==> config.mk <==
export PLATFORM = asap7
export DESIGN_NAME = smm_seq_ctrl
export DESIGN_NICKNAME = d
export VERILOG_FILES = /design/src/rtl/smm_seq_ctrl.sv
export SDC_FILE = /design/constraint.sdc
export NUM_CORES = 1
export LEC_CHECK = 0
export ABC_AREA = 0
export BUFFER_PORTS_ARGS = -buffer_cell BUFx2_ASAP7_75t_R
export CAP_MARGIN = 20
export CORE_MARGIN = 1.5
export CORE_UTILIZATION = 46
export CORNER = BC
export CTS_CLUSTER_DIAMETER = 40
export DETAILED_ROUTE_END_ITERATION = 10
export GPL_TIMING_DRIVEN = 0
export HOLD_SLACK_MARGIN = 2.0
export PLACE_DENSITY = 0.77
export RECOVER_POWER = 100
export SETUP_SLACK_MARGIN = 30.0
export SYNTH_ARGS = -nofsm -noshare
export SYNTH_HDL_FRONTEND = slang
export SYNTH_SLANG_ARGS = --single-unit
==> constraint.sdc <==
# times in ps, capacitances in fF
create_clock -name clk -period 430 [get_ports clk]
set_input_delay 0 -clock clk [delete_from_list [all_inputs] [get_ports clk]]
set_output_delay 0 -clock clk [all_outputs]
set_load 1 [all_outputs]
==> src/rtl/smm_seq_ctrl.sv <==
// smm_seq_ctrl: sequencer for the Strassen multiply datapath. It loads the T/S
//   operand sums, issues products M1..M7 in lane-sized batches, waits M_LAT cycles
//   per batch, triggers the C combine and streams OUT_BEATS result beats.
// Latency: with out_ready held high, start at cycle t gives done at
//   t+2+NB*(1+M_LAT)+1+OUT_BEATS.
// Backpressure: out_ready low holds WRITE_OUT with out_beat stable, for as long as it stays low.
// Ports: clk/rst (async, active-high); start/abort from the scheduler;
//   out_ready from downstream; busy/done handshake; load_ts/issue_m/compute_c
//   one-cycle strobes; m_base/m_mask describe the batch in flight;
//   out_valid/out_beat carry the output stream.
module smm_seq_ctrl #(
    parameter int LANES     = 1,
    parameter int M_LAT     = 4,
    parameter int OUT_BEATS = 4,
    localparam int BEAT_W   = (OUT_BEATS > 1) ? $clog2(OUT_BEATS) : 1
) (
    input  logic              clk,
    input  logic              rst,
    input  logic              start,
    input  logic              abort,
    input  logic              out_ready,
    output logic              busy,
    output logic              load_ts,
    output logic              issue_m,
    output logic [2:0]        m_base,
    output logic [LANES-1:0]  m_mask,
    output logic              compute_c,
    output logic              out_valid,
    output logic [BEAT_W-1:0] out_beat,
    output logic              done
);

    localparam int NB     = (7 + LANES - 1) / LANES;
    localparam int WAIT_W = (M_LAT > 1) ? $clog2(M_LAT) : 1;

    localparam logic [2:0]        LAST_BATCH = 3'(NB - 1);
    localparam logic [WAIT_W-1:0] LAST_WAIT  = WAIT_W'(M_LAT - 1);
    localparam logic [BEAT_W-1:0] LAST_BEAT  = BEAT_W'(OUT_BEATS - 1);

    typedef enum logic [2:0] {
        S_IDLE,
        S_LOAD_TS,
        S_ISSUE_M,
        S_WAIT_M,
        S_COMPUTE_C,
        S_WRITE_OUT,
        S_DONE
    } state_t;

    state_t              state, state_nxt;
    logic [2:0]          batch, batch_nxt;
    logic [WAIT_W-1:0]   wcnt, wcnt_nxt;
    logic [BEAT_W-1:0]   beat, beat_nxt;
    logic [2:0]          base;

    always_ff @(posedge clk or posedge rst) begin
        if (rst) begin
            state <= S_IDLE;
            batch <= '0;
            wcnt  <= '0;
            beat  <= '0;
        end else begin
            state <= state_nxt;
            batch <= batch_nxt;
            wcnt  <= wcnt_nxt;
            beat  <= beat_nxt;
        end
    end

    always_comb begin
        state_nxt = state;
        batch_nxt = batch;
        wcnt_nxt  = wcnt;
        beat_nxt  = beat;

        busy      = (state != S_IDLE);
        load_ts   = 1'b0;
        issue_m   = 1'b0;
        m_base    = '0;
        m_mask    = '0;
        compute_c = 1'b0;
        out_valid = 1'b0;
        out_beat  = '0;
        done      = 1'b0;

        // batch*LANES never exceeds 6 for a legal batch index
        base = 3'(int'(batch) * LANES);

        case (state)
            S_IDLE: begin
                if (start) state_nxt = S_LOAD_TS;
            end
            S_LOAD_TS: begin
                load_ts   = 1'b1;
                batch_nxt = '0;
                state_nxt = S_ISSUE_M;
            end
            S_ISSUE_M: begin
                issue_m   = 1'b1;
                wcnt_nxt  = '0;
                state_nxt = S_WAIT_M;
            end
            S_WAIT_M: begin
                if (wcnt == LAST_WAIT) begin
                    if (batch != LAST_BATCH) begin
                        batch_nxt = batch + 3'd1;
                        state_nxt = S_ISSUE_M;
                    end else begin
                        state_nxt = S_COMPUTE_C;
                    end
                end else begin
                    wcnt_nxt = wcnt + WAIT_W'(1);
                end
            end
            S_COMPUTE_C: begin
                compute_c = 1'b1;
                beat_nxt  = '0;
                state_nxt = S_WRITE_OUT;
            end
            S_WRITE_OUT: begin
                out_valid = 1'b1;
                out_beat  = beat;
                if (out_ready) begin
                    if (beat == LAST_BEAT) state_nxt = S_DONE;
                    else                   beat_nxt  = beat + BEAT_W'(1);
                end
            end
            S_DONE: begin
                done      = 1'b1;
                state_nxt = S_IDLE;
            end
            default: state_nxt = S_IDLE;
        endcase

        // Batch descriptor stays visible for the whole issue + wait window.
        if (state == S_ISSUE_M || state == S_WAIT_M) begin
            m_base = base;
            for (int i = 0; i < LANES; i++) begin
                m_mask[i] = (int'(base) + i) < 7;
            end
        end

        // abort wins over every other transition, including the final beat
        if (abort && state != S_IDLE) state_nxt = S_IDLE;

        // Counters always restart from zero whenever the sequencer idles.
        if (state_nxt == S_IDLE) begin
            batch_nxt = '0;
            wcnt_nxt  = '0;
            beat_nxt  = '0;
        end
    end

endmodule

==> impl_metrics.sql, run 1 <==
INSERT INTO impl_metrics (metric_group, metric, value, unit) VALUES
('timing', 'hold_viol_final', '0', ''),
('die', 'dieHeight', '7.79', 'µm'),
('worst_setup_path', 'worst_setup_path_start_kind', 'flop', ''),
('cells_and_area', 'final_common_cell', 'BUFx2_ASAP7_75t_R', ''),
('clock_network', 'cts_htree_levels', '1', ''),
('timing', 'final_min_period_over_clock_period', '50.4', '%'),
('worst_setup_path', 'worst-endpoint-required', '446', 'ps'),
('die', 'die_area', '60.6', 'µm²'),
('drt', 'postRouteAntennaNets', '0', ''),
('place', 'post-dp-hpwl', '161', 'µm'),
('yosys', 'synthesis.yosys.warnings', '1', ''),
('timing', 'hold-worst-slack', '7.30', 'ps'),
('worst_setup_path', 'critPathLaunch', 'state[2]', ''),
('drt', 'wl', '207', 'µm'),
('place', 'gp_routability_congestion', '0.475', ''),
('yosys', 'syn_inst', '79', ''),
('die', 'core-area', '21.8', 'µm²'),
('global_route', 'grt_max_degree', '11', ''),
('yosys', 'synth_sequential_area_ratio', '36.0', '%'),
('clock_network', 'clockRootBuffer', 'BUFx2_ASAP7_75t_R', ''),
('drt', 'vias', '841', ''),
('timing', 'slew_viol_final', '0', ''),
('cells_and_area', 'finalNonFillerCells', '146', ''),
('pwr', 'static-leakage-power', '6.89', 'nW'),
('job', 'max_cap_viol_count', '0', ''),
('global_route', 'gr-total-overflow', '0', ''),
('yosys', 'yosys_register_bits', '10', ''),
('min_path', 'min_path_type', 'input pin to async pin', ''),
('timing', 'setup_violations', '0', ''),
('timing', 'maxSlewHeadroom', '80.0', '%'),
('timing', 'grt_setup_unrepaired', 'no', ''),
('worst_setup_path', 'arrival', '232', 'ps'),
('timing', 'clock-skew-final', '1.93', 'ps'),
('timing', 'min_period', '217', 'ps'),
('yosys', 'synth.avg_cell_area', '0.133', 'µm²'),
('timing', 'tightestPinTransition', '63.9', 'ps'),
('yosys', 'synth.cell_area', '10.5', 'µm²'),
('worst_setup_path', 'setup.worst_path.class', 'flop to flop', ''),
('timing', 'timing.fmax', '4620', 'MHz'),
('run_status', 'status', 'complete, no violations', ''),
('worst_setup_path', 'worstReg2RegStart', 'state[2]', ''),
('cells_and_area', 'finish.utilization', '61.1', '%'),
('worst_setup_path', 'timing.rr.end', 'batch[2]', ''),
('pwr', 'power_density', '10900', 'nW/µm²'),
('cells_and_area', 'synthToLayoutAreaGrowth', '26.4', '%'),
('die', 'placement_rows', '17', ''),
('worst_setup_path', 'critPathMaxFanout', '8', ''),
('die', 'io_pins', '17', ''),
('cells_and_area', 'final_cell_mix', 'BUFx2_ASAP7_75t_R (27), DFFASRHQNx1_ASAP7_75t_R (10), TIEHIx1_ASAP7_75t_R (10)', ''),
('worst_setup_path', 'endpoint_kind', 'flop', ''),
('clock_network', 'cts.path.max_buffers', '2', ''),
('worst_setup_path', 'reg2reg_slack', '213', 'ps'),
('cells_and_area', 'net_count_final', '119', ''),
('clock_network', 'cts.repair.resized', '0', ''),
('clock_network', 'number_of_buffers_added_by_the_clock_tree_synthesis_step', '3', ''),
('global_route', 'grt_pass1_vias', '775', ''),
('die', 'die_width', '7.79', 'µm'),
('drt', 'post_drt_via_cell_ratio', '5.76', ''),
('clock_network', 'cts.repair_timing.setup_buffer_count', '0', ''),
('cells_and_area', 'count_of_antenna_diodes_in_the_layout', '0', ''),
('worst_setup_path', 'r2r.worst_path.cells', '7', ''),
('drt', 'first_pass_iters', '2', ''),
('pwr', 'ir_drop', '4.12', 'mV'),
('worst_setup_path', 'cp-endpoint', 'batch[2]', ''),
('timing', 'fin_setup_tns', '0', 'ps'),
('yosys', 'synth_cell_types', '26', ''),
('global_route', 'groute.usage.overall', '4.43', '%'),
('die', 'initial_utilization', '48.3', '%'),
('clock_network', 'clk_pin_slew', '14', 'ps'),
('drt', 'drt_initial_violations', '11', ''),
('cells_and_area', 'post_route_cells_drive_above_1_share', '48.2', '%'),
('global_route', 'grt_first_pass_wirelength', '335', 'µm'),
('clock_network', 'worst_skew_pair.late_latency', '29', 'ps'),
('clock_network', 'cts.sink_count', '10', ''),
('place', 'place.detailed.instances', '138', ''),
('clock_network', 'tritoncts', 'done', ''),
('place', 'port-buffer-count', '16', ''),
('drt', 'detail_route.wl_per_cell', '1.42', 'µm'),
('drt', 'post-route-drc-count', '0', '');
## stage by stage
step                cell area [µm²]  total power, W  setup slack (ps)
detailed placement             13.1        0.000130               238
global route                   13.3        0.000151               210
finish                         13.3        0.000145               213
floorplan                      10.9        0.000113               247
global placement               13.1        0.000129               238
CTS                            13.7        0.000151               236
## routing by layer
metal | GRT usage, % | share of wire, % | wire length [µm]
M6 | 0 | 0 | 0
M2 | 8.90 | 36 | 75
M4 | 1.87 | 11 | 22
M3 | 8.59 | 48 | 100
M5 | 2.40 | 3.9 | 8
M7 | 0 | 0 | 0
## state kept, by name, summed over array words and instances (netlist names)
| register | cells |
|---|---|
| batch | 3 |
| state | 3 |
| wcnt | 2 |
| beat | 2 |
## cells by family (layout without fill, tap and decap cells)
| logic type | after synthesis | in the layout | synth area share [%] |
|---|---|---|---|
| compound gates | 16 | 16 | 18.0 |
| other cells | 1 | 10 | 0.415 |
| xor+xnor | 2 | 2 | 3.04 |
| buf+inv | 14 | 38 | 11.1 |
| flops | 10 | 10 | 36.0 |
| simple gates | 36 | 36 | 31.5 |
## worst min-delay path by stage
stage / start / end / slack (ps)
2_1_floorplan: rst / batch[0] / -2
3_3_place_gp: rst / batch[2] / 14
3_5_place_dp: rst / batch[1] / 14
4_1_cts: rst / batch[2] / 7
5_1_grt: rst / batch[2] / 8
6_report: rst / batch[0] / 7
## what timing repair did
action / CTS / global route
hold buffers: 5 / 0
endpoints found under the setup margin: 0 / 0
endpoints found under the hold margin: 14 / 0
## layout make-up
cell class                 instances  area, µm²
buffer                             4      0.365
inverter                          10      0.452
sequential                        10       3.79
multi-input combinational         54       5.54
tie                               10      0.437
clock buffer                       3      0.219
timing repair buffer              21       1.53
tap                               34      0.991
fill                             140       8.49
## synthesized netlist by cell type
cell                     instances  share of area [%]
AND3x1_ASAP7_75t_R               7                5.8
INVx2_ASAP7_75t_R                1               0.55
OA21x2_ASAP7_75t_R               1               0.97
AOI21x1_ASAP7_75t_R              3                3.3
AO32x1_ASAP7_75t_R               1                1.1
BUFx6f_ASAP7_75t_R               4                5.5
DFFASRHQNx1_ASAP7_75t_R         10                 36
AO21x1_ASAP7_75t_R               3                2.5
OR4x2_ASAP7_75t_R                1                1.1
XNOR2x2_ASAP7_75t_R              2                3.0
OAI21x1_ASAP7_75t_R              2                2.2
INVx5_ASAP7_75t_R                1               0.97
TIEHIx1_ASAP7_75t_R              1               0.41
AND3x2_ASAP7_75t_R               5                4.8
AND4x2_ASAP7_75t_R               1                1.1
INVx1_ASAP7_75t_R                7                2.9
INVx6_ASAP7_75t_R                1                1.1
OA211x2_ASAP7_75t_R              4                4.4
AND2x2_ASAP7_75t_R               8                6.6
NAND2x1_ASAP7_75t_R              3                2.5
OR3x1_ASAP7_75t_R                3                2.5
OR3x2_ASAP7_75t_R                2                1.9
OA31x2_ASAP7_75t_R               1                2.1
AO221x1_ASAP7_75t_R              1                1.4
OR4x1_ASAP7_75t_R                1               0.97
NOR2x1_ASAP7_75t_R               5                4.1
## report_power, final
part / switching (W) / internal [W]
Clock: 0.0000111 / 0.00000939
Sequential: 0.00000504 / 0.0000327
Combinational: 0.0000478 / 0.0000391
Total: 0.0000640 / 0.0000812
## worst max-delay path: stages (launching register included)
cell                     delay (ps)
DFFASRHQNx1_ASAP7_75t_R          38
BUFx2_ASAP7_75t_R                22
INVx1_ASAP7_75t_R                25
AND3x1_ASAP7_75t_R               21
BUFx2_ASAP7_75t_R                17
AO221x1_ASAP7_75t_R              22
OA31x2_ASAP7_75t_R               31
AND3x2_ASAP7_75t_R               23
Note: power is estimated with default switching activity, not from simulation.
==> inputs of run 2 (changes only) <==
==> constraint.sdc (replaced) <==
# times in ps, capacitances in fF
create_clock -name clk -period 200 [get_ports clk]
set_input_delay 0 -clock clk [delete_from_list [all_inputs] [get_ports clk]]
set_output_delay 0 -clock clk [all_outputs]
set_load 1 [all_outputs]
==> run 2 against run 1 <==
Clock skew shrank 0.32 ps. Sequential share of layout area shrank 2.3 points. Total power grew 140%. Die area is the same. Hold slack gained 0.70 ps. Highest routed layer unchanged.
==> impl_metrics.sql, run 2 (synthesis results as in run 1) <==
INSERT INTO impl_metrics (metric_group, metric, value, unit) VALUES
('worst_setup_path', 'worst_stage_delay_on_the_critical_path', '40', 'ps'),
('clock_network', 'cts.sink_count', '10', ''),
('run_status', 'status', 'complete, no violations', ''),
('global_route', 'grt_max_degree', '11', ''),
('cells_and_area', 'net_count_final', '129', ''),
('die', 'dieHeight', '7.79', 'µm'),
('clock_network', 'clockRootBuffer', 'BUFx2_ASAP7_75t_R', ''),
('drt', 'post-route-drc-count', '0', ''),
('timing', 'hold_viol_final', '0', ''),
('timing', 'min_period', '191', 'ps'),
('timing', 'slew_viol_final', '0', ''),
('place', 'post-dp-hpwl', '158', 'µm'),
('timing', 'maxSlewHeadroom', '79.6', '%'),
('timing', 'fin_setup_tns', '0', 'ps'),
('clock_network', 'number_of_buffers_added_by_the_clock_tree_synthesis_step', '3', ''),
('timing', 'timing.fmax', '5230', 'MHz'),
('cells_and_area', 'stdcell_area', '14.5', 'µm²'),
('global_route', 'grt_pass1_vias', '824', ''),
('worst_setup_path', 'worstReg2RegStart', 'state[2]', ''),
('die', 'core-area', '21.8', 'µm²'),
('global_route', 'gr-total-overflow', '0', ''),
('worst_setup_path', 'worst_path_max_delay_cell', 'DFFASRHQNx1_ASAP7_75t_R', ''),
('timing', 'final_min_period_over_clock_period', '95.5', '%'),
('worst_setup_path', 'critPathLaunch', 'state[2]', ''),
('clock_network', 'cts.path.max_buffers', '2', ''),
('timing', 'clock-skew-final', '1.61', 'ps'),
('timing', 'setup_violations', '0', ''),
('cells_and_area', 'final_cell_mix', 'BUFx2_ASAP7_75t_R (29), DFFASRHQNx1_ASAP7_75t_R (10), TIEHIx1_ASAP7_75t_R (10)', ''),
('drt', 'detail_route.wl_per_cell', '1.42', 'µm'),
('timing', 'grt_setup_unrepaired', 'yes', ''),
('cells_and_area', 'synthToLayoutAreaGrowth', '37.6', '%'),
('clock_network', 'worst_skew_pair.late_latency', '29', 'ps'),
('clock_network', 'cts_htree_levels', '1', ''),
('place', 'dpl-instance-area', '13.1', 'µm²'),
('worst_setup_path', 'setup.worst_path.class', 'flop to flop', ''),
('die', 'die_width', '7.79', 'µm'),
('worst_setup_path', 'crit_family', 'compound AO/OA/AOI/OAI gates', ''),
('worst_setup_path', 'cp_cell_sequence', 'BUFx2 > BUFx6f > AND4x2 > AO32x1 > OA31x2 > AND3x2', ''),
('global_route', 'grt_first_pass_wirelength', '369', 'µm'),
('drt', 'routedLengthm2', '83', 'µm'),
('place', 'port-buffer-count', '16', ''),
('min_path', 'min_path_type', 'input pin to async pin', ''),
('worst_setup_path', 'worst_setup_path_start_kind', 'flop', ''),
('drt', 'drt_initial_violations', '29', ''),
('worst_setup_path', 'endpoint_kind', 'flop', ''),
('die', 'io_pins', '17', ''),
('worst_setup_path', 'worst-endpoint-required', '215', 'ps'),
('drt', 'vias', '890', ''),
('drt', 'postRouteAntennaNets', '0', ''),
('timing', 'tightestPinTransition', '65.3', 'ps'),
('drt', 'wl', '221', 'µm'),
('cells_and_area', 'count_of_antenna_diodes_in_the_layout', '0', ''),
('worst_setup_path', 'critPathBufInv', '2', ''),
('worst_setup_path', 'reg2reg_slack', '9', 'ps'),
('global_route', 'groute.usage.overall', '4.85', '%'),
('place', 'gp_routability_congestion', '0.469', ''),
('clock_network', 'tritoncts', 'done', ''),
('worst_setup_path', 'arrival', '206', 'ps'),
('drt', 'first_pass_iters', '2', ''),
('drt', 'post_drt_via_cell_ratio', '5.71', ''),
('cells_and_area', 'reg_top3', 'batch x3, state x3', ''),
('cells_and_area', 'post_route_cells_drive_above_1_share', '54.1', '%'),
('pwr', 'static-leakage-power', '8.39', 'nW'),
('pwr', 'power_density', '24200', 'nW/µm²'),
('die', 'die_area', '60.6', 'µm²'),
('drt', 'm3RoutedLength', '104', 'µm'),
('pwr', 'ir_drop', '10.9', 'mV'),
('cells_and_area', 'final_common_cell', 'BUFx2_ASAP7_75t_R', ''),
('drt', 'm4RoutedLength', '20', 'µm'),
('job', 'max_cap_viol_count', '0', ''),
('die', 'initial_utilization', '48.3', '%'),
('worst_setup_path', 'critPathMaxFanout', '7', ''),
('clock_network', 'clk_pin_slew', '13', 'ps'),
('die', 'placement_rows', '17', '');
run 2: cell types whose count changed in the layout (fill, tap and decap cells not counted), sizes merged:
cell / before / now
BUF: 28 / 38
run 2: final cells by class:
class,instances,area [µm²]
tap,34,0.991
timing repair buffer,31,2.41
buffer,4,0.510
multi-input combinational,54,5.54
tie,10,0.437
fill,134,7.30
sequential,10,3.79
inverter,10,0.612
clock buffer,3,0.219
run 2: per-stage QoR:
stage / util (%) / instances / hold slack, ps / power (W) / setup WS [ps]
2_1_floorplan: - / 88 / -1.90 / 0.000245 / 20.1
3_3_place_gp: 60.2 / 138 / 13.5 / 0.000282 / 12.4
3_5_place_dp: 60.2 / 138 / 14.5 / 0.000283 / 12.4
4_1_cts: 66.7 / 155 / 7.30 / 0.000347 / 14.1
5_1_grt: 66.5 / 156 / 7.45 / 0.000367 / 5.77
6_report: 66.5 / 156 / 8.00 / 0.000352 / 8.93
run 2: layer usage:
| layer | up-vias | share of wire (%) | global-route usage, % |
|---|---|---|---|
| M2 | 474 | 38 | 10.1 |
| M1 | 346 | - | - |
| M4 | 12 | 9.0 | 1.87 |
| M7 | - | 0 | 0 |
| M6 | 0 | 0 | 0 |
| M5 | 0 | 5.9 | 1.98 |
| M3 | 58 | 47 | 9.70 |
run 2: power breakdown:
group,internal [W],switching [W]
combinational,0.000110,0.000115
sequential,0.0000704,0.0000117
clock,0.0000202,0.0000243
run 2: final timing paths:
kind / to / cells past startpoint
setup / recovery: wcnt[0] / 6
max in group asynchronous: state[2] / 4
hold / removal: wcnt[0] / 4
hold reg to reg: beat[1] / 2
setup reg to reg: wcnt[0] / 6
min in group clk: beat[0] / 4
run 2: worst register-to-register path, stage by stage (launching register included):
cell	delay (ps)
DFFASRHQNx1_ASAP7_75t_R	40
BUFx2_ASAP7_75t_R	22
BUFx6f_ASAP7_75t_R	16
AND4x2_ASAP7_75t_R	26
AO32x1_ASAP7_75t_R	22
OA31x2_ASAP7_75t_R	29
AND3x2_ASAP7_75t_R	23
run 2: repair_timing:
item                                   in CTS  in global routing
setup buffers                               9                  1
hold buffers                                5                  0
gates cloned                                0                  0
setup endpoints to repair                   7                  9
endpoints found under the hold margin      14                  0
resized for setup                           0                  2
pin swaps                                   6                  7
==> inputs of run 3 (changes only) <==
--- a/config.mk
+++ b/config.mk
@@ -5,7 +5,7 @@
 export SDC_FILE = /design/constraint.sdc
 export NUM_CORES = 1
 export LEC_CHECK = 0
-export ABC_AREA = 0
+export ABC_AREA = 1
 export BUFFER_PORTS_ARGS = -buffer_cell BUFx2_ASAP7_75t_R
 export CAP_MARGIN = 20
 export CORE_MARGIN = 1.5
@@ -13,9 +13,9 @@
 export CORNER = BC
 export CTS_CLUSTER_DIAMETER = 40
 export DETAILED_ROUTE_END_ITERATION = 10
-export GPL_TIMING_DRIVEN = 0
+export GPL_ROUTABILITY_DRIVEN = 0
 export HOLD_SLACK_MARGIN = 2.0
-export PLACE_DENSITY = 0.77
+export PLACE_DENSITY = 0.76
 export RECOVER_POWER = 100
 export SETUP_SLACK_MARGIN = 30.0
 export SYNTH_ARGS = -nofsm -noshare
==> run 3 against run 2 <==
Sequential cell count unchanged. Utilization fell by 3.2 points. Clock-buffer cell count is 1 higher. Routed wire length up 7.2%. Cell area grew 20%. Die area up 16%. Cell count up 17%. Clock skew increased by 1.1 ps. Clock power is 53% higher. Largest power group unchanged. Highest routed layer unchanged.
==> impl_metrics.sql, run 3 <==
INSERT INTO impl_metrics (metric_group, metric, value, unit) VALUES
('pwr', 'intPower', '0.000231', 'W'),
('global_route', 'grt_max_degree', '11', ''),
('clock_network', 'cts.sink_count', '10', ''),
('cells_and_area', 'net_count_final', '151', ''),
('place', 'post-dp-hpwl', '194', 'µm'),
('clock_network', 'tritoncts', 'done', ''),
('yosys', 'synth-compound-area-share', '23.5', '%'),
('yosys', 'synth_largest_type_area_fraction', '28.3', '%'),
('clock_network', 'cts.path.max_buffers', '2', ''),
('yosys', 'synthAdderAreaFrac', '0', '%'),
('run_status', 'status', 'complete, no violations', ''),
('yosys', 'fraction_of_registers_with_async_set_reset', '100', '%'),
('timing', 'setup_violations', '0', ''),
('pwr', 'power_density', '26100', 'nW/µm²'),
('worst_setup_path', 'r2r.worst_path.cells', '6', ''),
('yosys', 'synth.avg_cell_area', '0.134', 'µm²'),
('yosys', 'synth-xor-area-share', '1.20', '%'),
('cells_and_area', 'final_cell_mix', 'BUFx2_ASAP7_75t_R (28), INVx1_ASAP7_75t_R (11), OAI21x1_ASAP7_75t_R (11), AOI21x1_ASAP7_75t_R (11)', ''),
('worst_setup_path', 'critPathBufInv', '1', ''),
('yosys', 'netlist_top_cells_area', 'DFFASRHQNx1_ASAP7_75t_R (28%), AOI21x1_ASAP7_75t_R (9.6%), OAI21x1_ASAP7_75t_R (9.6%)', ''),
('die', 'core-area', '27.4', 'µm²'),
('timing', 'post_layout_worst_setup_margin', '16.0', 'ps'),
('worst_setup_path', 'crit_family', 'flip-flops', ''),
('yosys', 'synthFlopType', 'DFFASRHQNx1_ASAP7_75t_R', ''),
('pwr', 'p_sw_share', '48.9', '%'),
('cells_and_area', 'synthToLayoutAreaGrowth', '29.6', '%'),
('yosys', 'synth-simple-area-share', '36.1', '%'),
('die', 'die_area', '70.5', 'µm²'),
('timing', 'fin_setup_tns', '0', 'ps'),
('pwr', 'comb_power_share', '68.2', '%'),
('timing', 'slew_viol_final', '0', ''),
('clock_network', 'clockRootBuffer', 'BUFx2_ASAP7_75t_R', ''),
('place', 'place.detailed.instances', '166', ''),
('pwr', 'netSwitchingPower', '0.000221', 'W'),
('pwr', 'p_clk_share', '15.1', '%'),
('clock_network', 'cts_htree_levels', '1', ''),
('yosys', 'syn_inst', '100', ''),
('cells_and_area', 'stdcell_area', '17.4', 'µm²'),
('cells_and_area', 'finalNonFillerCells', '183', ''),
('clock_network', 'number_of_buffers_added_by_the_clock_tree_synthesis_step', '3', ''),
('die', 'initial_utilization', '48.8', '%'),
('yosys', 'yosys_register_bits', '10', ''),
('yosys', 'synthesis.yosys.warnings', '1', ''),
('pwr', 'ir_drop', '14.7', 'mV'),
('drt', 'detail_route.wl_per_cell', '1.30', 'µm'),
('drt', 'wl', '237', 'µm'),
('cells_and_area', 'reg_top3', 'batch x3, state x3', ''),
('yosys', 'synth_sequential_area_ratio', '28.3', '%'),
('worst_setup_path', 'arrival', '198', 'ps'),
('yosys', 'synth.cell_area', '13.4', 'µm²'),
('worst_setup_path', 'setup.worst_path.class', 'flop to flop', ''),
('timing', 'final_min_period_over_clock_period', '92.0', '%'),
('die', 'dieHeight', '8.39', 'µm'),
('place', 'dp_slack', '21.4', 'ps'),
('die', 'io_pins', '17', ''),
('timing', 'timing.fmax', '5430', 'MHz'),
('place', 'dpl-instance-area', '16.0', 'µm²'),
('timing', 'clock-skew-final', '2.67', 'ps'),
('drt', 'postRouteAntennaNets', '0', ''),
('timing', 'min_period', '184', 'ps'),
('job', 'max_cap_viol_count', '0', ''),
('pwr', 'seq_power_share', '16.8', '%'),
('cells_and_area', 'final_common_cell', 'BUFx2_ASAP7_75t_R', ''),
('worst_setup_path', 'worst_path_max_delay_cell', 'DFFASRHQNx1_ASAP7_75t_R', ''),
('pwr', 'static-leakage-power', '9.77', 'nW'),
('global_route', 'groute.usage.overall', '4.25', '%'),
('yosys', 'largest_family_of_logic_cells_by_synthesized_area', 'simple AND/OR/NAND/NOR gates', ''),
('global_route', 'grt_first_pass_wirelength', '399', 'µm'),
('yosys', 'synth_common_cells', 'AOI21x1_ASAP7_75t_R (11), INVx1_ASAP7_75t_R (11), OAI21x1_ASAP7_75t_R (11)', ''),
('clock_network', 'clk_pin_slew', '15', 'ps'),
('drt', 'drt_initial_violations', '5', ''),
('drt', 'vias', '949', ''),
('cells_and_area', 'count_of_antenna_diodes_in_the_layout', '0', ''),
('worst_setup_path', 'worst_setup_path_start_kind', 'flop', ''),
('clock_network', 'worst_skew_pair.late_latency', '29', 'ps'),
('global_route', 'grt_pass1_vias', '953', ''),
('global_route', 'gr-total-overflow', '0', ''),
('worst_setup_path', 'critPathMaxFanout', '7', ''),
('timing', 'maxSlewHeadroom', '80.7', '%'),
('timing', 'grt_setup_unrepaired', 'yes', ''),
('die', 'placement_rows', '19', ''),
('worst_setup_path', 'cp_cell_sequence', 'BUFx2 > NOR3x1 > NAND2x1 > NAND3x1 > OAI21x1 > AOI21x1', ''),
('timing', 'hold-worst-slack', '3.15', 'ps'),
('worst_setup_path', 'worst-endpoint-required', '214', 'ps'),
('min_path', 'min_path_type', 'input pin to flop', ''),
('min_path', 'worstHoldPathCells', '4', ''),
('worst_setup_path', 'total_stage_count_of_the_critical_path', '6', ''),
('yosys', 'synth_cell_types', '24', ''),
('timing', 'tightestPinTransition', '61.7', 'ps'),
('worst_setup_path', 'endpoint_kind', 'flop', ''),
('yosys', 'post-synth-top-area-cell', 'DFFASRHQNx1_ASAP7_75t_R', ''),
('drt', 'post-route-drc-count', '0', ''),
('drt', 'post_drt_via_cell_ratio', '5.19', ''),
('die', 'die_width', '8.39', 'µm'),
('cells_and_area', 'post_route_cells_drive_above_1_share', '43.4', '%'),
('place', 'port-buffer-count', '16', ''),
('timing', 'hold_viol_final', '0', ''),
('worst_setup_path', 'worst_stage_delay_on_the_critical_path', '57', 'ps'),
('drt', 'first_pass_iters', '2', '');
==> run 3: cell count changes after synthesis, sizes merged, moves of 6 or more <==
cell,previous run,this run
OAI21,2,11
AND3,12,6
AOI21,3,11
NAND2,3,15
==> run 3: worst reg2reg max path, delay by kind of cell (launching register included) <==
family          cells  stage delay (ps)
compound gates      2               39
buf+inv             1               26
flops               1               57
simple gates        3               46
==> run 3: power groups by stage <==
stage | logic (W) | registers, W | clock network [W]
after detailed placement | 0.000285 | 0.0000775 | 0
after CTS | 0.000310 | 0.0000761 | 0.0000686
final | 0.000308 | 0.0000758 | 0.0000682
after global routing | 0.000321 | 0.0000765 | 0.0000715
after floorplan | 0.000230 | 0.0000877 | 0
after global placement | 0.000282 | 0.0000772 | 0
==> run 3: layout make-up <==
class | instances | area [µm²]
Inverter | 15 | 0.860
Tie cell | 10 | 0.437
Timing Repair Buffer | 35 | 2.76
Tap cell | 38 | 1.11
Clock buffer | 4 | 0.394
Fill cell | 152 | 10.1
Multi-Input combinational cell | 71 | 8.00
Sequential cell | 10 | 3.79
==> run 3: kinds of logic after synthesis <==
family / after synthesis
compound gates: 28
other cells: 1
xor+xnor: 1
buf+inv: 18
simple gates: 42
flops: 10
==> run 3: metal layers <==
metal  GRT usage (%)  vias up  wire length [µm]  part of all wire (%)
M7                 0        -                 0                     0
M6                 0        0                 0                     0
M5              1.50        0                 8                   3.4
M2              9.32      508                96                    41
M4             0.946       13                12                   5.1
M1                 -      398                 -                     -
M3              8.82       30               120                    51
==> run 3: path summary, 6_finish.rpt <==
kind | from | endpoint | slack, ps
min reg2reg | wcnt[1] | wcnt[1] | 49
max in group asynchronous | rst | batch[1] | 180
min | abort | state[2] | 3
min in group asynchronous | rst | beat[1] | 5
max | state[2] | batch[1] | 16
max reg2reg | state[2] | batch[1] | 16
==> run 3: through the flow <==
step / utilization, % / total power, W
floorplan: - / 0.000318
global placement: 58.4 / 0.000359
detailed placement: 58.4 / 0.000362
CTS: 62.7 / 0.000455
global route: 63.3 / 0.000469
finish: 63.3 / 0.000452
==> run 3: timing repair <==
action,CTS,global route
hold buffers,4,0
pin swaps,4,2
setup buffers,5,4
setup endpoints to repair,8,9
cloned,0,0
resized for setup,0,1
hold endpoints to repair,13,0
